<file path="src/rtl/pipelined_adder_tree.sv">
// Signed pipelined reduction tree with valid/ready handshake and optional multi-beat accumulation.
// Optional macro PIPELINED_ADDER_TREE_SAT_EN: saturating accumulation plus sticky out_sat port.
module pipelined_adder_tree #(
   parameter int DATA_WIDTH = 16,
   parameter int LENGTH     = 5,
   parameter int ACC_EXTRA  = 8,
   parameter int CNT_WIDTH  = 8,
   localparam int OUT_WIDTH = DATA_WIDTH + $clog2(LENGTH) + ACC_EXTRA
) (
   input  logic                         clk,
   input  logic                         rst_n,
   input  logic                         in_valid,
   output logic                         in_ready,
   input  logic [DATA_WIDTH*LENGTH-1:0] in_addends,
   input  logic                         in_acc,
   input  logic                         in_last,
   output logic                         out_valid,
   input  logic                         out_ready,
   output logic [OUT_WIDTH-1:0]         out_sum,
   output logic [CNT_WIDTH-1:0]         out_beats
`ifdef PIPELINED_ADDER_TREE_SAT_EN
   ,
   output logic                         out_sat
`endif
);

   localparam int LEVELS     = ($clog2(LENGTH) < 1) ? 1 : $clog2(LENGTH);
   localparam int TREE_WIDTH = DATA_WIDTH + LEVELS;
   localparam int EXT_WIDTH  = (TREE_WIDTH > OUT_WIDTH) ? TREE_WIDTH : OUT_WIDTH;

   typedef enum logic [0:0] {IDLE = 1'b0, ACCUM = 1'b1} state_t;

   function automatic int cnt_at(input int k);
      int n;
      n = LENGTH;
      for (int i = 0; i < k; i++) n = (n + 1) / 2;
      return n;
   endfunction

`ifdef PIPELINED_ADDER_TREE_SAT_EN
   function automatic logic acc_ovf(input logic [OUT_WIDTH-1:0] a, input logic [OUT_WIDTH-1:0] b);
      logic [OUT_WIDTH-1:0] s;
      s = a + b;
      return (a[OUT_WIDTH-1] == b[OUT_WIDTH-1]) && (s[OUT_WIDTH-1] != a[OUT_WIDTH-1]);
   endfunction

   function automatic logic [OUT_WIDTH-1:0] acc_add(input logic [OUT_WIDTH-1:0] a, input logic [OUT_WIDTH-1:0] b);
      logic [OUT_WIDTH-1:0] s;
      s = a + b;
      if (acc_ovf(a, b)) begin
         s = a[OUT_WIDTH-1] ? {1'b1, {(OUT_WIDTH-1){1'b0}}} : {1'b0, {(OUT_WIDTH-1){1'b1}}};
      end else begin
         s = a + b;
      end
      return s;
   endfunction
`else
   function automatic logic [OUT_WIDTH-1:0] acc_add(input logic [OUT_WIDTH-1:0] a, input logic [OUT_WIDTH-1:0] b);
      return a + b;
   endfunction
`endif

   logic en_s;
   logic out_valid_r;
   logic [OUT_WIDTH-1:0] out_sum_r;
   logic [CNT_WIDTH-1:0] out_beats_r;

   // A stalled result blocks every stage, so a bubble never gets squeezed out.
   assign en_s      = !(out_valid_r && !out_ready);
   assign in_ready  = en_s;
   assign out_valid = out_valid_r;
   assign out_sum   = out_sum_r;
   assign out_beats = out_beats_r;

   for (genvar k = 1; k <= LEVELS; k++) begin : g_lvl
      localparam int N_IN  = cnt_at(k - 1);
      localparam int N_OUT = cnt_at(k);
      localparam int W_IN  = DATA_WIDTH + k - 1;
      localparam int W     = DATA_WIDTH + k;
      logic [N_IN*W_IN-1:0] src_s;
      logic                 src_valid_s, src_acc_s, src_last_s;
      logic [N_OUT*W-1:0]   nxt_s;
      logic [N_OUT*W-1:0]   data_r;
      logic                 valid_r, acc_r, last_r;

      if (k == 1) begin : g_src
         assign src_s       = in_addends;
         assign src_valid_s = in_valid;
         assign src_acc_s   = in_acc;
         assign src_last_s  = in_last;
      end else begin : g_src
         assign src_s       = g_lvl[k-1].data_r;
         assign src_valid_s = g_lvl[k-1].valid_r;
         assign src_acc_s   = g_lvl[k-1].acc_r;
         assign src_last_s  = g_lvl[k-1].last_r;
      end

      for (genvar j = 0; j < N_OUT; j++) begin : g_elem
         logic [W_IN-1:0] a_s;
         assign a_s = src_s[W_IN*(2*j) +: W_IN];
         if (2*j + 1 < N_IN) begin : g_pair
            logic [W_IN-1:0] b_s;
            assign b_s = src_s[W_IN*(2*j+1) +: W_IN];
            assign nxt_s[W*j +: W] = {a_s[W_IN-1], a_s} + {b_s[W_IN-1], b_s};
         end else begin : g_pass
            assign nxt_s[W*j +: W] = {a_s[W_IN-1], a_s};
         end
      end

      // Tree level register: partial sums plus the beat's control bits.
      always_ff @(posedge clk or negedge rst_n) begin
         if (!rst_n) begin
            data_r  <= '0;
            valid_r <= 1'b0;
            acc_r   <= 1'b0;
            last_r  <= 1'b0;
         end else if (en_s) begin
            data_r  <= nxt_s;
            valid_r <= src_valid_s;
            acc_r   <= src_acc_s;
            last_r  <= src_last_s;
         end
      end
   end

   logic [TREE_WIDTH-1:0] tree_s;
   logic [EXT_WIDTH-1:0]  tree_wide_s;
   logic [OUT_WIDTH-1:0]  tree_ext_s;
   logic                  tv_s, tree_acc_s, tree_last_s;

   assign tree_s      = g_lvl[LEVELS].data_r;
   assign tv_s        = g_lvl[LEVELS].valid_r;
   assign tree_acc_s  = g_lvl[LEVELS].acc_r;
   assign tree_last_s = g_lvl[LEVELS].last_r;
   assign tree_wide_s = EXT_WIDTH'($signed(tree_s));
   assign tree_ext_s  = tree_wide_s[OUT_WIDTH-1:0];

   state_t               state_r, state_nxt_s;
   logic [OUT_WIDTH-1:0] acc_r, acc_nxt_s, emit_sum_s, add_s;
   logic [CNT_WIDTH-1:0] cnt_r, cnt_nxt_s, cnt_inc_s, emit_beats_s;
   logic                 emit_s;

   assign add_s     = acc_add(acc_r, tree_ext_s);
   assign cnt_inc_s = (cnt_r == {CNT_WIDTH{1'b1}}) ? cnt_r : cnt_r + CNT_WIDTH'(1);

   // Output FSM next state: decides whether the tree result is emitted or folded into the accumulator.
   always_comb begin
      state_nxt_s  = state_r;
      acc_nxt_s    = acc_r;
      cnt_nxt_s    = cnt_r;
      emit_s       = 1'b0;
      emit_sum_s   = tree_ext_s;
      emit_beats_s = CNT_WIDTH'(1);
      if (tv_s) begin
         case (state_r)
            IDLE: begin
               if (tree_acc_s && !tree_last_s) begin
                  acc_nxt_s   = tree_ext_s;
                  cnt_nxt_s   = CNT_WIDTH'(1);
                  state_nxt_s = ACCUM;
               end else begin
                  emit_s = 1'b1;
               end
            end
            ACCUM: begin
               if (!tree_acc_s) begin
                  // Standalone beat inside a group: flush the partial sum, drop the beat.
                  emit_s       = 1'b1;
                  emit_sum_s   = acc_r;
                  emit_beats_s = cnt_r;
                  acc_nxt_s    = '0;
                  cnt_nxt_s    = '0;
                  state_nxt_s  = IDLE;
               end else if (!tree_last_s) begin
                  acc_nxt_s = add_s;
                  cnt_nxt_s = cnt_inc_s;
               end else begin
                  emit_s       = 1'b1;
                  emit_sum_s   = add_s;
                  emit_beats_s = cnt_inc_s;
                  acc_nxt_s    = '0;
                  cnt_nxt_s    = '0;
                  state_nxt_s  = IDLE;
               end
            end
            default: begin
               acc_nxt_s   = '0;
               cnt_nxt_s   = '0;
               state_nxt_s = IDLE;
            end
         endcase
      end else begin
         state_nxt_s = state_r;
      end
   end

   // Output FSM state, accumulator and result registers.
   always_ff @(posedge clk or negedge rst_n) begin
      if (!rst_n) begin
         state_r     <= IDLE;
         acc_r       <= '0;
         cnt_r       <= '0;
         out_valid_r <= 1'b0;
         out_sum_r   <= '0;
         out_beats_r <= '0;
      end else if (en_s) begin
         state_r     <= state_nxt_s;
         acc_r       <= acc_nxt_s;
         cnt_r       <= cnt_nxt_s;
         out_valid_r <= emit_s;
         if (emit_s) begin
            out_sum_r   <= emit_sum_s;
            out_beats_r <= emit_beats_s;
         end
      end
   end

`ifdef PIPELINED_ADDER_TREE_SAT_EN
   logic sat_r, sat_nxt_s, emit_sat_s, out_sat_r, add_ovf_s;

   assign add_ovf_s = acc_ovf(acc_r, tree_ext_s);
   assign out_sat   = out_sat_r;

   // Sticky saturation flag for the group currently being accumulated.
   always_comb begin
      sat_nxt_s  = sat_r;
      emit_sat_s = 1'b0;
      if (tv_s) begin
         case (state_r)
            IDLE: begin
               sat_nxt_s = 1'b0;
            end
            ACCUM: begin
               if (!tree_acc_s) begin
                  emit_sat_s = sat_r;
                  sat_nxt_s  = 1'b0;
               end else if (!tree_last_s) begin
                  sat_nxt_s = sat_r | add_ovf_s;
               end else begin
                  emit_sat_s = sat_r | add_ovf_s;
                  sat_nxt_s  = 1'b0;
               end
            end
            default: begin
               sat_nxt_s = 1'b0;
            end
         endcase
      end else begin
         sat_nxt_s = sat_r;
      end
   end

   // Saturation flag registers, held with the result during a stall.
   always_ff @(posedge clk or negedge rst_n) begin
      if (!rst_n) begin
         sat_r     <= 1'b0;
         out_sat_r <= 1'b0;
      end else if (en_s) begin
         sat_r <= sat_nxt_s;
         if (emit_s) begin
            out_sat_r <= emit_sat_s;
         end
      end
   end
`endif

endmodule

</file>
<file path="config.mk">
export PLATFORM = asap7
export DESIGN_NAME = pipelined_adder_tree
export DESIGN_NICKNAME = d
export VERILOG_FILES = /design/src/rtl/pipelined_adder_tree.sv
export SDC_FILE = /design/constraint.sdc
export NUM_CORES = 1
export LEC_CHECK = 0
export BUFFER_PORTS_ARGS = -buffer_cell BUFx2_ASAP7_75t_R
export CORE_MARGIN = 1
export CORE_UTILIZATION = 65
export CORNER = BC
export CTS_CLUSTER_SIZE = 25
export DETAILED_ROUTE_END_ITERATION = 12
export GPL_ROUTABILITY_DRIVEN = 0
export PLACE_DENSITY = 0.95
export SYNTH_ARGS = -nofsm -noshare
export SYNTH_HDL_FRONTEND = slang
export SYNTH_SLANG_ARGS = --single-unit
</file>
<file path="constraint.sdc">
# times in ps, capacitances in fF
create_clock -name clk -period 790 [get_ports clk]
set_input_delay 39.5 -clock clk [delete_from_list [all_inputs] [get_ports clk]]
set_output_delay 39.5 -clock clk [all_outputs]
set_load 0.5 [all_outputs]
</file>
<file path="asap7_excerpts/config.mk">
# Excerpt of asap7/config.mk
# A value set with ?= is a default, which the design's own settings replace.
export DONT_USE_CELLS          = *x1p*_ASAP7* *xp*_ASAP7*
export DONT_USE_CELLS          += SDF* ICG*
export MIN_ROUTING_LAYER       ?= M2
export MIN_CLK_ROUTING_LAYER   ?= M4
export MAX_ROUTING_LAYER       ?= M7
</file>
<file path="asap7_excerpts/tech.lef">
# Excerpt of asap7/lef/asap7_tech_1x_201209.lef
LAYER M2
  TYPE ROUTING ;
  DIRECTION HORIZONTAL ;
  WIDTH 0.018 ;
  PITCH 0.045 0.036 ;
END M2
LAYER M3
  TYPE ROUTING ;
  DIRECTION VERTICAL ;
  PITCH 0.036 ;
  WIDTH 0.018 ;
END M3
LAYER M4
  TYPE ROUTING ;
  DIRECTION HORIZONTAL ;
  PITCH 0.048 ;
  WIDTH 0.024 ;
END M4
LAYER M5
  TYPE ROUTING ;
  DIRECTION VERTICAL ;
  PITCH 0.048 ;
  WIDTH 0.024 ;
END M5
LAYER M6
  TYPE ROUTING ;
  DIRECTION HORIZONTAL ;
  PITCH 0.064 ;
  WIDTH 0.032 ;
END M6
LAYER M7
  TYPE ROUTING ;
  DIRECTION VERTICAL ;
  PITCH 0.064 ;
  WIDTH 0.032 ;
  TYPE ROUTING ;
  DIRECTION VERTICAL ;
END M7
# Excerpt of asap7/lef/asap7sc7p5t_28_R_1x_220121a.lef
SITE asap7sc7p5t
  CLASS CORE ;
  SIZE 0.054 BY 0.270 ;
END asap7sc7p5t
</file>
<file path="asap7_excerpts/setRC.tcl">
# Excerpt of asap7/setRC.tcl
# Resistance in kohm and capacitance in fF, per um of wire. Final timing uses extracted values instead.
set_layer_rc -layer M2 -resistance 4.62311E-02 -capacitance 1.84542E-01
set_layer_rc -layer M3 -resistance 3.63251E-02 -capacitance 1.53955E-01
set_layer_rc -layer M4 -resistance 2.03083E-02 -capacitance 1.89434E-01
set_layer_rc -layer M5 -resistance 1.93005E-02 -capacitance 1.71593E-01
set_layer_rc -layer M6 -resistance 1.18619E-02 -capacitance 1.76146E-01
set_layer_rc -layer M7 -resistance 1.25311E-02 -capacitance 1.47030E-01
set_wire_rc -signal -resistance 3.23151E-02 -capacitance 1.73323E-01
set_wire_rc -clock -resistance 5.13971E-02 -capacitance 1.44549E-01
</file>
<file path="asap7_excerpts/cells.lib">
/* Parts of the Liberty data used for synthesis and timing (excerpt, values as in the source). It
   holds, for a selection of cell families, the type with the most total area after synthesis of the
   first run. It also covers part of the worst setup path after layout of the first run. Some of
   that path's arcs have their delay table, with only the index points near the path's slews and
   loads. Where several tables fit an arc's edges, the slowest sets its delay; tables that set no
   delay on this path are left out. The other tables are samples, cut to their first index points.
   Units and nominal conditions, the same in each file, are given once. Other cells, attributes and
   tables are omitted. */
/* asap7/lib/NLDM/asap7sc7p5t_AO_RVT_FF_nldm_211120.lib.gz */
library (asap7sc7p5t_AO_RVT_FF_nldm_211120) {
  delay_model : table_lookup;
  capacitive_load_unit (1,ff);
  leakage_power_unit : "1pW";
  time_unit : "1ps";
  voltage_unit : "1V";
  nom_temperature : 0;
  nom_voltage : 0.77;
  operating_conditions (PVT_0P77V_0C) {
    process : 1;
    temperature : 0;
    voltage : 0.77;
  }
  cell (AO21x1_ASAP7_75t_R) {
    area : 0.08748;
    leakage_power () {
      value : 82.0151;
    }
    pin (Y) {
      direction : output;
      function : "(A1 * A2) + (B)";
    }
    pin (A1) {
      direction : input;
      capacitance : 0.620008;
      rise_capacitance : 0.620008;
      fall_capacitance : 0.611597;
    }
    pin (A2) {
      direction : input;
      capacitance : 0.634173;
      rise_capacitance : 0.634173;
      fall_capacitance : 0.634001;
    }
    pin (B) {
      direction : input;
      capacitance : 0.634463;
      rise_capacitance : 0.626818;
      fall_capacitance : 0.634463;
    }
  }
}
/* asap7/lib/NLDM/asap7sc7p5t_INVBUF_RVT_FF_nldm_220122.lib.gz */
library (asap7sc7p5t_INVBUF_RVT_FF_nldm_211120) {
  lu_table_template (delay_template_7x7_x1) {
    variable_1 : input_net_transition;
    variable_2 : total_output_net_capacitance;
  }
  cell (INVx3_ASAP7_75t_R) {
    area : 0.0729;
    pin (Y) {
      direction : output;
      function : "!A";
      timing () {
        related_pin : "A";
        timing_sense : negative_unate;
        timing_type : combinational;
        cell_fall (delay_template_7x7_x1) {
          index_1 ("160, 320");
          index_2 ("46.08, 92.16");
          values ( \
            "82.2742, 124.39", \
            "107.662, 162.674" \
          );
        }
      }
    }
    pin (A) {
      direction : input;
      capacitance : 1.95945;
      rise_capacitance : 1.95867;
      fall_capacitance : 1.95945;
    }
  }
}
/* asap7/lib/NLDM/asap7sc7p5t_OA_RVT_FF_nldm_211120.lib.gz */
library (asap7sc7p5t_OA_RVT_FF_nldm_211120) {
  lu_table_template (delay_template_7x7_x1) {
    variable_1 : input_net_transition;
    variable_2 : total_output_net_capacitance;
  }
  cell (OAI21x1_ASAP7_75t_R) {
    area : 0.11664;
    pin (Y) {
      direction : output;
      function : "(!A1 * !A2) + (!B)";
      timing () {
        related_pin : "B";
        timing_sense : negative_unate;
        timing_type : combinational;
        when : "(!A1 * A2)";
        cell_fall (delay_template_7x7_x1) {
          index_1 ("10, 20");
          index_2 ("0.72, 1.44, 2.88");
          values ( \
            "7.78411, 9.36725, 12.2977", \
            "9.66994, 11.7389, 15.2334" \
          );
        }
      }
    }
    pin (A1) {
      direction : input;
      capacitance : 1.23921;
      rise_capacitance : 1.23921;
      fall_capacitance : 1.22492;
    }
    pin (A2) {
      direction : input;
      capacitance : 1.07892;
      rise_capacitance : 1.07761;
      fall_capacitance : 1.07892;
    }
    pin (B) {
      direction : input;
      capacitance : 1.37889;
      rise_capacitance : 1.37827;
      fall_capacitance : 1.37889;
    }
  }
}
/* asap7/lib/NLDM/asap7sc7p5t_SIMPLE_RVT_FF_nldm_211120.lib.gz */
library (asap7sc7p5t_SIMPLE_RVT_FF_nldm_250407) {
  lu_table_template (delay_template_7x7) {
    variable_1 : input_net_transition;
    variable_2 : total_output_net_capacitance;
  }
  cell (NOR2x2_ASAP7_75t_R) {
    area : 0.1458;
    pin (Y) {
      direction : output;
      function : "(!A * !B)";
      timing () {
        related_pin : "A";
        timing_sense : negative_unate;
        timing_type : combinational;
        cell_rise (delay_template_7x7) {
          index_1 ("40, 80, 160");
          index_2 ("46.08, 92.16");
          values ( \
            "73.1102, 132.35", \
            "82.6742, 142.055", \
            "100.323, 161.283" \
          );
        }
      }
    }
    pin (A) {
      direction : input;
      capacitance : 2.10831;
      rise_capacitance : 2.03878;
      fall_capacitance : 2.10831;
    }
    pin (B) {
      direction : input;
      capacitance : 2.22658;
      rise_capacitance : 2.22658;
      fall_capacitance : 2.22236;
    }
  }
  cell (OR3x1_ASAP7_75t_R) {
    area : 0.08748;
    pin (Y) {
      direction : output;
      function : "(A) + (B) + (C)";
      timing () {
        related_pin : "C";
        timing_sense : positive_unate;
        timing_type : combinational;
        cell_rise (delay_template_7x7) {
          index_1 ("160, 320");
          index_2 ("11.52, 23.04");
          values ( \
            "55.161, 85.4312", \
            "60.1858, 90.4715" \
          );
        }
      }
    }
    pin (A) {
      direction : input;
      capacitance : 0.653695;
      rise_capacitance : 0.653695;
      fall_capacitance : 0.652467;
    }
    pin (B) {
      direction : input;
      capacitance : 0.613187;
      rise_capacitance : 0.60146;
      fall_capacitance : 0.613187;
    }
    pin (C) {
      direction : input;
      capacitance : 0.646268;
      rise_capacitance : 0.633163;
      fall_capacitance : 0.646268;
    }
  }
  cell (XNOR2x2_ASAP7_75t_R) {
    area : 0.16038;
    cell_leakage_power : 154.365;
    leakage_power () {
      value : 154.365;
    }
    pin (Y) {
      direction : output;
      function : "(A * B) + (!A * !B)";
    }
    pin (A) {
      direction : input;
      capacitance : 1.08224;
      rise_capacitance : 1.07583;
      fall_capacitance : 1.08224;
    }
    pin (B) {
      direction : input;
      capacitance : 1.01434;
      rise_capacitance : 1.01434;
      fall_capacitance : 0.918217;
    }
  }
}
/* asap7/lib/NLDM/asap7sc7p5t_SEQ_RVT_FF_nldm_220123.lib */
library (asap7sc7p5t_SEQ_RVT_FF_nldm_220123) {
  lu_table_template (delay_template_7x7) {
    variable_1 : input_net_transition;
    variable_2 : total_output_net_capacitance;
  }
  power_lut_template (passive_power_template_7x1) {
    variable_1 : input_transition_time;
  }
  cell (DFFASRHQNx1_ASAP7_75t_R) {
    area : 0.37908;
    leakage_power () {
      value : 190.671;
    }
    pin (QN) {
      direction : output;
      function : "IQN";
      timing () {
        related_pin : "CLK";
        timing_sense : non_unate;
        timing_type : rising_edge;
        cell_fall (delay_template_7x7) {
          index_1 ("5, 10, 20");
          index_2 ("2.88, 5.76, 11.52");
          values ( \
            "46.7566, 56.3899, 71.9257", \
            "48.2945, 57.9249, 73.4601", \
            "51.0991, 60.73, 76.2625" \
          );
        }
      }
    }
    pin (CLK) {
      direction : input;
      capacitance : 0.503152;
      rise_capacitance : 0.503152;
      fall_capacitance : 0.502958;
      internal_power () {
        when : "(!D * !RESETN * !SETN * !QN)";
        rise_power (passive_power_template_7x1) {
          index_1 ("5, 10");
          values ( \
            "0.3345, 0.32966" \
          );
        }
      }
    }
    pin (D) {
      direction : input;
      capacitance : 0.623429;
      rise_capacitance : 0.623429;
      fall_capacitance : 0.620511;
    }
    pin (RESETN) {
      direction : input;
      capacitance : 0.802909;
      rise_capacitance : 0.802909;
      fall_capacitance : 0.800303;
    }
    pin (SETN) {
      direction : input;
      capacitance : 1.16446;
      rise_capacitance : 1.16211;
      fall_capacitance : 1.16446;
    }
    ff (IQN,IQNN) {
      clear : "!SETN";
      clocked_on : "CLK";
      next_state : "!D";
      preset : "!RESETN";
    }
  }
}
</file>
==> After elaboration in Yosys (flattened, before gate mapping) <==
Cells that the tools add are included.
{ "op_classes": {"bitwise_logic": 2, "order_cmp": 0, "n_addsub": 6, "mul": 0, "shifts": 0, "n_reduce_logical": 8, "div_mod_pow": 0, "n_eq_ne": 2, "n_mux": 26} }
{ "ops": {"columns": ["operator", "count"], "rows": [
  ["$mux 27", 7],
  ["$mux 8", 8],
  ["$pmux 27 s2", 1],
  ["$add 16x16->17", 2],
  ["$add 27x27->27", 1],
  ["$add 18x16->19", 1],
  ["$add 17x17->18", 1],
  ["$pmux 8 s2", 1],
  ["$add 8x1->8 const B", 1],
  ["$eq 8x8->1 const B", 1],
  ["$mux 1", 7],
  ["$pmux 1 s2", 2],
  ["$reduce_and 2->1", 2],
  ["$logic_not 1->1", 3],
  ["$reduce_and 3->1", 1],
  ["$logic_and 1x1->1", 2],
  ["$ne 2x2->1 const B", 1],
  ["$not 1->1", 2]
]} }
{ "word_totals": {"n_memories": 0, "latchBits": 0, "output_inout_bits": 37, "mem_bits_ro": 0, "register_bits": 184, "ramBits": 0} }

==> Depth between registers and ports, before layout <==
Gate-level depths: netlist of the first run.
{ "logic_depth": {"word_depth": 6, "mapped_depth": 16} }

==> Least setup slack after synthesis of the first run <==
OpenSTA, ideal clock, no wires.
{ "synth_timing": {"path_kind": "input port to flip-flop", "start": "input in_addends[0]", "end": "register g_lvl[1].data_r[15]", "slack_ps": 436.5, "required_ps": 774.8, "n_path_buf": 0, "stages": 16, "arrival_ps": 338.3, "cell_sequence": "AO22x1 > OA21x2 > MAJx2 > FAx1 > INVx1 > MAJx2 > AO221x1 > AOI221x1 > OA31x2 > OA21x2 > OA21x2 > MAJx2 > MAJx2 > FAx1 > FAx1 > AOI21x1"} }
{ "synth_via": {"elab_chain_cells": 1} }
{ "synth_lines": {"columns": ["item", "line", "text"], "rows": [
  ["start, declared", "14", "input logic [DATA_WIDTH*LENGTH-1:0] in_addends,"],
  ["$add 16x16->17", "104", "assign nxt_s[W*j +: W] = {a_s[W_IN-1], a_s} + {b_s[W_IN-1], b_s};"],
  ["end signal, assigned", "118", "data_r <= nxt_s;"],
  ["end, declared", "83", "logic [N_OUT*W-1:0] data_r;"]
]} }
Every way passes these cells.
A chain may end at the register's enable or synchronous reset.

==> Worst setup path after layout of the first run <==
{ "layout_timing": {"start": "register out_valid_r (netlist: out_valid)", "end": "register out_sum_r[25] (netlist: out_sum[25])"} }
{ "layout_via": {"elab_chain_cells": 3} }
{ "layout_lines": {"columns": ["item", "line", "text"], "rows": [
  ["start, declared", "64", "logic out_valid_r;"],
  ["start signal, assigned", "210", "out_valid_r <= emit_s;"],
  ["$logic_and 1x1->1", "69", "assign en_s = !(out_valid_r && !out_ready);"],
  ["$not 1->1 (no source line)", null, null],
  ["$reduce_and 2->1 (no source line)", null, null],
  ["end signal, assigned", "212", "out_sum_r <= emit_sum_s;"],
  ["end, declared", "65", "logic [OUT_WIDTH-1:0] out_sum_r;"]
]} }
Every way passes these cells.

==> The excerpt's cells in the synthesized netlist of the first run <==
{ "synth_cell_usage": {"columns": ["cell", "count", "total_area_um2"], "rows": [
  ["DFFASRHQNx1", 184, 69.751],
  ["XNOR2x2", 93, 14.915],
  ["AO21x1", 147, 12.860],
  ["OAI21x1", 41, 4.782],
  ["OR3x1", 38, 3.324],
  ["other types (42)", 995, 101.652],
  ["all cells", 1498, 207.284]
]} }

==> Cell delays on the worst setup path of the routed design of the first run <==
Loads are pin plus wire capacitance. Wire resistance can move a delay away from a plain table lookup.
{ "layout_path_start": {"path_kind": "flip-flop to flip-flop", "launch_clock_arrival_ps": 64.9} }
{ "layout_arcs": {"columns": ["cell", "arc", "edge_in_out", "wire_delay_in_ps", "in_slew_ps", "output_load_fF", "cell_delay_ps", "out_arrival_ps"], "rows": [
  ["DFFASRHQNx1", "CLK -> QN", "rise -> fall", 0.0, 15.7, 5.86, 59.6, 124.5],
  ["NOR2x2", "A -> Y", "fall -> rise", 0.4, 42.2, 62.10, 84.1, 209.0],
  ["INVx3", "A -> Y", "rise -> fall", 8.0, 203.9, 58.33, 92.8, 309.8],
  ["AND2x2", "B -> Y", "fall -> fall", 3.4, 155.2, 8.39, 49.9, 363.1],
  ["NAND2x1", "B -> Y", "fall -> rise", 0.6, 28.2, 31.69, 92.5, 456.1],
  ["OR3x1", "C -> Y", "rise -> rise", 7.2, 210.2, 13.14, 59.7, 523.0],
  ["OA21x2", "B -> Y", "rise -> rise", 2.1, 85.3, 0.83, 24.9, 550.0],
  ["OA21x2", "B -> Y", "rise -> rise", 0.1, 8.4, 1.42, 16.8, 566.9],
  ["OAI21x1", "B -> Y", "rise -> fall", 0.1, 10.1, 0.68, 7.7, 574.7]
]} }
{ "layout_path_end": {"arrival_ps": 574.7, "required_ps": 853.2, "slack_ps": 278.4} }

==> flow_summary.json, run 1 <==
{
  "status": "completed",
  "power.density_mw_per_mm2": 13110,
  "cts.sinks": 184,
  "vias": 15340,
  "instances_no_fill": 1912,
  "yosys-top-cells-count": "184 x DFFASRHQNx1, 147 x AO21x1, 133 x INVx1, 93 x XNOR2x2, 84 x BUFx2",
  "layout.nets": 1867,
  "synth_flop_cell": "DFFASRHQNx1",
  "boundaryPins": 123,
  "dieWidth_um": 19.86,
  "synth_comb_area_leader": "compound AO/OA/AOI/OAI gates",
  "num_antenna_cells": 0,
  "synth-xor-area-share_pct": 12.25,
  "slew_headroom_pct": 33.34,
  "drv_slew": 0,
  "synthMostInstantiatedCell": "DFFASRHQNx1",
  "total_power_mw": 3.021,
  "place.detailed.instances": 1838,
  "worst-endpoint-required_ps": 853,
  "cts_buffers": 17,
  "synthCells": 1498,
  "dieHeight_um": 19.86,
  "setup_slack_ps": 278.4,
  "grt-ovfl-total": 0,
  "finalClockSkew_ps": 5.921,
  "clk_latency_ps": 67,
  "portBuffers": 122,
  "min_period_over_period_pct": 64.76,
  "ys_ff_latch": 184,
  "max-clock-path-buffers": 2,
  "rsz0062_at_grt": "no",
  "clockRootBuffer": "BUFx4",
  "r2r-start": "out_valid$_DFFE_PN0N_",
  "synth_top_cell_area_share_pct": 33.65,
  "gr-usage-all-layers_pct": 13.34,
  "min_path_type": "in2reg",
  "cpMostUsedCell": "OA21x2",
  "ant_nets": 0,
  "path_cells": "NOR2x2 -> INVx3 -> AND2x2 -> NAND2x1 -> OR3x1 -> OA21x2 -> OA21x2 -> OAI21x1",
  "fp-row-count": 65,
  "finish.instance_area_um2": 230.5,
  "firstDrtPassIters": 4,
  "drt_iter0_markers": 487,
  "routed_wl_mm": 4.308,
  "initial_core_util_pct": 66.28,
  "syn2layout_area_growth_pct": 11.20,
  "startpoint": "out_valid$_DFFE_PN0N_",
  "pre_cts_ws_ps": 287.9,
  "ir_worst_vdd_uv": 4453,
  "path_clk_slew_ps": 18,
  "grt_max_degree": 104,
  "grt_pass1_wl_mm": 6.872,
  "critPathTopFamily": "simple AND/OR/NAND/NOR gates",
  "cp.buffers_inverters": 1,
  "synth.distinct_cells": 47,
  "synth_top_area_cell": "DFFASRHQNx1",
  "path_max_fanout": 69,
  "setup_tns_ps": 0,
  "async_reset_ff_share_pct": 100.0,
  "tightest_slew_ps": 213.3,
  "power_leakage_nw": 128.1,
  "grt_pass1_vias": 14220,
  "fmax_mhz": 1955,
  "cts_tree": "built",
  "ys.warnings.count": 1,
  "max_stage_delay_ps": 93,
  "yosys.area_share.simple_pct": 17.08,
  "min_from": "in_addends[16]",
  "crit_slowest_cell": "INVx3",
  "syn_area_um2": 207.3,
  "drv_cap": 0,
  "core_um2": 312.7,
  "dp_hpwl_mm": 2.924,
  "ys_seq_area_share_pct": 33.65,
  "routed_via_density": 8.024,
  "synthAdderAreaFrac_pct": 4.917,
  "synthTopCellsByArea": "DFFASRHQNx1 34%, XNOR2x2 7.2%, AO21x1 6.2%",
  "dpl_cell_area_um2": 220.5,
  "syn_avg_cell_area_um2": 0.1384,
  "finalHoldViolCount": 0,
  "cp-end-kind": "flip-flop",
  "post_drt_wl_per_cell_um": 2.253,
  "cp-start-kind": "flip-flop",
  "worst_ep_arrival_time_ps": 575,
  "htreeDepth": 4,
  "fin_crit_ps": 511.6,
  "drive_gt1_share_pct": 39.17,
  "fillers": 1296,
  "setup_viol": 0,
  "crit_type": "reg2reg",
  "post-route-drc-count": 0,
  "synth-compound-area-share_pct": 25.46,
  "cts_resized": 0,
  "dieArea_um2": 394.3
}
registers in the layout (all words and copies together) (netlist names):
register       count
acc_r             27
cnt_r              8
g_lvl.acc_r        3
g_lvl.data_r     103
g_lvl.last_r       3
g_lvl.valid_r      3
out_beats          8
out_sum           27
out_valid          1
state_r            1
per-layer routing:
metal / GRT usage, % / wire (um) / vias up
M4: 3.063 / 503 / 168
M5: 2.697 / 122 / 4
M1: - / - / 5497
M3: 30.89 / 2365 / 1255
M7: 0 / 0 / -
M6: 0 / 1 / 0
M2: 27.81 / 1314 / 8417
final cells by class:
type	count	area [um^2]	area share [%]
Clock inverter	14	3.353	1.455
Timing Repair Buffer	167	12.36	5.364
Inverter	133	5.847	2.537
Clock buffer	18	3.543	1.537
Sequential cell	184	69.75	30.26
Multi-Input combinational cell	1082	123.8	53.71
Tap cell	130	3.791	1.645
Tie cell	184	8.048	3.492
final timing paths:
kind / end / depth (start not counted) / slack [ps]
min in group asynchronous: acc_r[11]$_DFFE_PN0P_ / 2 / 11
setup / recovery: out_sum[25]$_DFFE_PN0P_ / 8 / 278
max in group asynchronous: cnt_r[2]$_DFFE_PN0P_ / 3 / 656
hold reg to reg: g_lvl[2].data_r[20]$_DFFE_PN0N_ / 1 / 38
setup reg to reg: out_sum[25]$_DFFE_PN0P_ / 8 / 278
hold / removal: g_lvl[1].data_r[0]$_DFFE_PN0N_ / 3 / 5
power breakdown:
part | internal [mW] | switching (mW) | total (mW)
clock network | 0.145 | 0.167 | 0.312
logic | 1.06 | 0.816 | 1.87
registers | 0.553 | 0.282 | 0.835
total | 1.76 | 1.26 | 3.02
timing repair:
action,in CTS,in global routing
hold endpoints to repair,23,1
hold buffers,41,1
setup buffers,0,0
worst min-delay path, cell delays in order:
cell and delay [ps]:
BUFx2 13, XOR2x2 19, AO21x1 14
placed cells by master (no fill, tap or decap), types with 41 or more instances in the layout:
cell and n:
AND2x2 76, AO21x1 147, MAJx2 59, BUFx2 163, XOR2x2 62, TIEHIx1 184, DFFASRHQNx1 184, OAI21x1 41
INVx1 132, NAND2x1 76, OR2x2 55, OA21x2 76, NOR2x1 71, XNOR2x2 93, AOI21x1 41
logic make-up after synthesis:
logic type,count (synthesis)
AOI/OAI and AO/OA,460
and+or+nand+nor,393
buffers and inverters,231
DFF,184
xor gates and xnor gates,158
adders and majority gates,71
other,1
through the flow:
step | hold WS [ps] | util (%)
after global routing | 4.538 | 73.70
after global placement | 38.47 | 70.52
after CTS | 5.347 | 73.68
after floorplan | 22.60 | -
final | 5.089 | 73.70
after detailed placement | 39.12 | 70.52
Power figures use the tool's default switching activity.
==> inputs of run 2 (changes only) <==
--- a/config.mk
+++ b/config.mk
@@ -7,12 +7,12 @@
 export LEC_CHECK = 0
 export BUFFER_PORTS_ARGS = -buffer_cell BUFx2_ASAP7_75t_R
 export CORE_MARGIN = 1
-export CORE_UTILIZATION = 65
+export CORE_UTILIZATION = 56
 export CORNER = BC
 export CTS_CLUSTER_SIZE = 25
 export DETAILED_ROUTE_END_ITERATION = 12
 export GPL_ROUTABILITY_DRIVEN = 0
-export PLACE_DENSITY = 0.95
+export PLACE_DENSITY = 0.91
 export SYNTH_ARGS = -nofsm -noshare
 export SYNTH_HDL_FRONTEND = slang
 export SYNTH_SLANG_ARGS = --single-unit
==> constraint.sdc (replaced) <==
# times in ps, capacitances in fF
create_clock -name clk -period 460 [get_ports clk]
set_input_delay 23 -clock clk [delete_from_list [all_inputs] [get_ports clk]]
set_output_delay 23 -clock clk [all_outputs]
set_load 0.5 [all_outputs]
==> flow_summary.json, run 2 (synthesis gave the netlist of run 1 again) <==
{
  "max_stage_delay_ps": 34,
  "cts.sinks": 184,
  "critPathTopFamily": "adder cells",
  "drt_iter0_markers": 425,
  "cts_tree": "built",
  "dp_hpwl_mm": 2.990,
  "grt-ovfl-total": 0,
  "fmax_mhz": 2833,
  "largest-register": "g_lvl.data_r",
  "final_common_cell": "BUFx2",
  "fin_crit_ps": 353.0,
  "path_clk_slew_ps": 15,
  "grt_pass1_wl_mm": 6.828,
  "path_max_fanout": 4,
  "drive_gt1_share_pct": 41.18,
  "cp-end-kind": "flip-flop",
  "clk_latency_ps": 67,
  "syn2layout_area_growth_pct": 13.49,
  "hold_buffers": 93,
  "largest_reg_flops": 103,
  "r2r_cells": 11,
  "htreeDepth": 4,
  "finalHoldViolCount": 0,
  "routed_wl_mm": 4.251,
  "worst_ep_arrival_time_ps": 399,
  "status": "completed",
  "portBuffers": 122,
  "routed_via_density": 7.592,
  "fp-row-count": 70,
  "post_drt_wl_per_cell_um": 2.144,
  "path_cells": "BUFx2 -> BUFx2 -> AO22x1 -> OA21x2 -> MAJx2 -> FAx1 -> INVx1 -> MAJx2 -> AO221x1 -> AOI221x1 -> OA31x2 -> OA21x2 -> OA21x2 -> MAJx2 -> MAJx2 -> FAx1 -> FAx1 -> BUFx2 -> AOI21x1 -> BUFx2",
  "cp-start-kind": "primary input",
  "cts_buffers": 17,
  "power_leakage_nw": 130.6,
  "cts_setup_buffers": 0,
  "hold_depth": 5,
  "wl_m3_mm": 2.309,
  "grt_pass1_vias": 14060,
  "max-clock-path-buffers": 2,
  "clockRootBuffer": "BUFx4",
  "ant_nets": 0,
  "power.density_mw_per_mm2": 21920,
  "setup_viol": 0,
  "layout.nets": 1928,
  "grt_max_degree": 94,
  "vias": 15050,
  "ir_worst_vdd_uv": 7096,
  "drv_slew": 0,
  "setup_tns_ps": 0,
  "worst-endpoint-required_ps": 506,
  "gr-usage-all-layers_pct": 11.38,
  "dieWidth_um": 21.24,
  "finalClockSkew_ps": 6.325,
  "min_path_type": "in2reg",
  "rsz0062_at_grt": "no",
  "crit_slowest_cell": "FAx1",
  "mostFrequentLayoutCells": "217 x BUFx2, 184 x DFFASRHQNx1, 184 x TIEHIx1",
  "crit_cells": 20,
  "cts_resized": 0,
  "num_antenna_cells": 0,
  "post-route-drc-count": 0,
  "place.detailed.instances": 1855,
  "dr_wl_m4_um": 466,
  "wl_m2_mm": 1.356,
  "initial_core_util_pct": 57.21,
  "slew_headroom_pct": 40.67,
  "cp.buffers_inverters": 5,
  "min_period_over_period_pct": 76.74,
  "crit_type": "in2reg",
  "instances_no_fill": 1983,
  "dieHeight_um": 21.24,
  "dieArea_um2": 451.1,
  "boundaryPins": 123,
  "firstDrtPassIters": 4,
  "drv_cap": 0,
  "tightest_slew_ps": 189.9,
  "core_um2": 362.3
}
## run 2: where the power goes
part | total [mW] | internal [mW] | switching, mW
clock network | 0.509 | 0.246 | 0.263
logic | 3.27 | 1.84 | 1.43
registers | 1.38 | 0.950 | 0.429
total | 5.16 | 3.03 | 2.12
## run 2: cell type report
class | count | area [um^2]
Inverter | 133 | 5.847
Tap cell | 140 | 4.082
Multi-Input combinational cell | 1082 | 123.8
Tie cell | 184 | 8.048
Timing Repair Buffer | 228 | 16.91
Clock buffer | 18 | 3.601
Clock inverter | 14 | 3.208
Sequential cell | 184 | 69.75
Fill cell | 1709 | 127.1
## run 2: metal layers
layer	vias to the layer above	share of wire [%]	GRT usage, %
M5	10	2.5	2.536
M6	5	0.14	0.1104
M4	121	11	2.788
M7	-	0.12	0.1364
M2	8269	32	24.11
M3	1029	54	25.46
M1	5620	-	-
## run 2: worst paths after layout
path,startpoint,end,slack (ps)
min,in_addends[62],g_lvl[1].data_r[31]$_DFFE_PN0N_,3
min reg2reg,g_lvl[1].data_r[48]$_DFFE_PN0N_,g_lvl[2].data_r[32]$_DFFE_PN0N_,36
max reg2reg,acc_r[1]$_DFFE_PN0P_,acc_r[20]$_DFFE_PN0P_,115
max in group asynchronous,rst_n,acc_r[8]$_DFFE_PN0P_,388
max,in_addends[1],g_lvl[1].data_r[15]$_DFFE_PN0N_,107
min in group asynchronous,rst_n,g_lvl[1].data_r[2]$_DFFE_PN0N_,5
## run 2: tightest hold or removal path, cell delays in order
cell and delay [ps]:
BUFx2 10, INVx1 8, FAx1 11, BUFx2 14
AO21x1 14
## run 2: stage by stage
step | utilization (%) | instance area (um^2) | power, mW | hold slack (ps) | setup WS (ps)
6_report | 64.93 | 235.2 | 5.158 | 3.129 | 107.0
2_1_floorplan | - | 215.3 | 4.309 | 6.097 | 123.0
5_1_grt | 64.93 | 235.2 | 5.314 | 0.3884 | 98.72
3_5_place_dp | 61.12 | 221.4 | 4.581 | 38.06 | 90.07
4_1_cts | 64.87 | 235.0 | 5.135 | 0.5403 | 115.9
3_3_place_gp | 61.12 | 221.4 | 4.531 | 38.10 | 96.84
==> inputs of run 3 (changes only) <==
==> constraint.sdc (replaced) <==
# times in ps, capacitances in fF
create_clock -name clk -period 310 [get_ports clk]
set_input_delay 15.5 -clock clk [delete_from_list [all_inputs] [get_ports clk]]
set_output_delay 15.5 -clock clk [all_outputs]
set_load 0.5 [all_outputs]
==> flow_summary.json, run 3 (synthesis gave the netlist of run 1 again) <==
{
  "gr-usage-all-layers_pct": 12.00,
  "drt_iter0_markers": 431,
  "post-route-drc-count": 0,
  "drv_slew": 0,
  "post_drt_wl_per_cell_um": 2.128,
  "worst_ep_arrival_time_ps": 375,
  "setup_tns_ps": -16.96,
  "path_clk_slew_ps": 16,
  "dpl_cell_area_um2": 228.1,
  "drive_gt1_share_pct": 46.21,
  "vias": 16140,
  "r2r-start": "g_lvl[1].data_r[1]$_DFFE_PN0N_",
  "firstDrtPassIters": 4,
  "clk_latency_ps": 67,
  "reg2reg_slack_ps": -17,
  "crit_slowest_cell": "DFFASRHQNx1",
  "grt_max_degree": 115,
  "pre_cts_ws_ps": -41.61,
  "routed_wl_mm": 4.567,
  "initial_core_util_pct": 57.21,
  "fmax_mhz": 3059,
  "min_path_type": "in2async",
  "cpMostUsedCell": "MAJx2",
  "layout.nets": 2091,
  "largest_reg_flops": 103,
  "setup_viol": 1,
  "mostFrequentLayoutCells": "284 x BUFx2, 184 x DFFASRHQNx1, 184 x TIEHIx1",
  "worst-endpoint-required_ps": 358,
  "r2r-end": "g_lvl[2].data_r[16]$_DFFE_PN0N_",
  "cts_tree": "built",
  "fp-row-count": 70,
  "num_antenna_cells": 0,
  "power.density_mw_per_mm2": 32510,
  "max-clock-path-buffers": 2,
  "path_max_fanout": 2,
  "finalHoldViolCount": 1,
  "syn2layout_area_growth_pct": 19.72,
  "r2r_cells": 13,
  "path_cells": "INVx2 -> FAx1 -> MAJx2 -> OA221x2 -> AO211x2 -> AND3x1 -> OA21x2 -> MAJx2 -> MAJx2 -> MAJx2 -> OAI21x1 -> FAx1 -> AOI21x1",
  "fin_crit_ps": 327.0,
  "largest-register": "g_lvl.data_r",
  "power_leakage_nw": 141.1,
  "fin_util_pct": 68.49,
  "clockRootBuffer": "BUFx4",
  "slew_headroom_pct": 17.61,
  "core_um2": 362.3,
  "status": "finished with violations",
  "dieArea_um2": 451.1,
  "cts.sinks": 184,
  "dp_hpwl_mm": 3.132,
  "grt_pass1_wl_mm": 7.203,
  "violations": "negative hold slack, negative setup slack",
  "dieHeight_um": 21.24,
  "ir_worst_vdd_uv": 10390,
  "htreeDepth": 4,
  "min_period_over_period_pct": 105.5,
  "cp-start-kind": "flip-flop",
  "dieWidth_um": 21.24,
  "portBuffers": 122,
  "final_common_cell": "BUFx2",
  "cts_buffers": 17,
  "timing.hold.ws_ps": -0.2108,
  "drv_cap": 0,
  "fillers": 1542,
  "max_stage_delay_ps": 49,
  "finalClockSkew_ps": 5.815,
  "tightest_slew_ps": 263.6,
  "routed_via_density": 7.522,
  "crit_type": "reg2reg",
  "grt_pass1_vias": 14940,
  "finish.instance_area_um2": 248.2,
  "rsz0062_at_grt": "yes",
  "grt-ovfl-total": 0,
  "boundaryPins": 123,
  "cp-end-kind": "flip-flop",
  "setup_slack_ps": -16.96,
  "ant_nets": 0
}
run 3: cell types whose count changed in the layout (fill, tap and decap cells not counted), moves of 3 or more:
cell	previous run	this run
CKINVDCx5p33	4	1
BUFx3	8	103
INVx5	2	7
BUFx2	217	284
INVx1	132	129
INVx2	0	3
run 3: metal layers:
layer | routed length (um) | up-vias | GRT usage, %
M6 | 0 | 0 | 0
M5 | 128 | 2 | 2.831
M1 | - | 5946 | -
M3 | 2506 | 1217 | 27.40
M7 | 0 | - | 0
M2 | 1412 | 8832 | 24.67
M4 | 520 | 146 | 3.089
run 3: worst max-delay path by stage:
stage,start,to,slack [ps],depth (start not counted)
floorplan,in_addends[0],g_lvl[1].data_r[15]$_DFFE_PN0N_,-15,16
global placement,in_addends[16],g_lvl[1].data_r[15]$_DFFE_PN0N_,-33,17
detailed placement,in_addends[16],g_lvl[1].data_r[15]$_DFFE_PN0N_,-42,17
finish,g_lvl[1].data_r[1]$_DFFE_PN0N_,g_lvl[2].data_r[16]$_DFFE_PN0N_,-17,13
global route,g_lvl[1].data_r[1]$_DFFE_PN0N_,g_lvl[2].data_r[16]$_DFFE_PN0N_,-24,13
CTS,g_lvl[1].data_r[1]$_DFFE_PN0N_,g_lvl[2].data_r[16]$_DFFE_PN0N_,-8,13
run 3: power breakdown:
part	switching, mW	internal, mW	leakage [nW]	total, mW
clock	0.391	0.366	4.68	0.756
combinational	2.40	3.02	115	5.42
sequential	0.481	1.41	21.2	1.89
total	3.28	4.79	141	8.07
run 3: critical path: cells and delay by family, from the launching register on:
| kind | cells | cell delay [ps] |
|---|---|---|
| adders and majority gates | 6 | 146 |
| AOI/OAI and AO/OA | 5 | 85 |
| DFF | 1 | 49 |
| and+or+nand+nor | 1 | 14 |
| buffers and inverters | 1 | 13 |
run 3: cell type report:
cell class | instances | area [um^2] | area share [%]
clock buffers | 18 | 3.601 | 1.451
clock inverters | 14 | 2.595 | 1.046
inverters | 133 | 5.890 | 2.374
multi-input cells | 1082 | 123.9 | 49.94
flip-flops and latches | 184 | 69.75 | 28.11
well taps | 140 | 4.082 | 1.645
tie cells | 184 | 8.048 | 3.243
repair buffers | 391 | 30.25 | 12.19
run 3: what timing repair did:
action,CTS,global route
hold endpoints to repair,106,3
setup buffers,2,20
gates cloned,0,0
gates resized for setup,2,1
setup endpoints to repair,1,8
pin swaps,7,14
hold buffers,161,3
run 3: metrics by stage:
step	power, mW	cells
2_1_floorplan	6.398	1681
3_3_place_gp	6.932	1929
3_5_place_dp	7.022	1929
4_1_cts	7.888	2124
5_1_grt	8.282	2146
6_report	8.068	2146
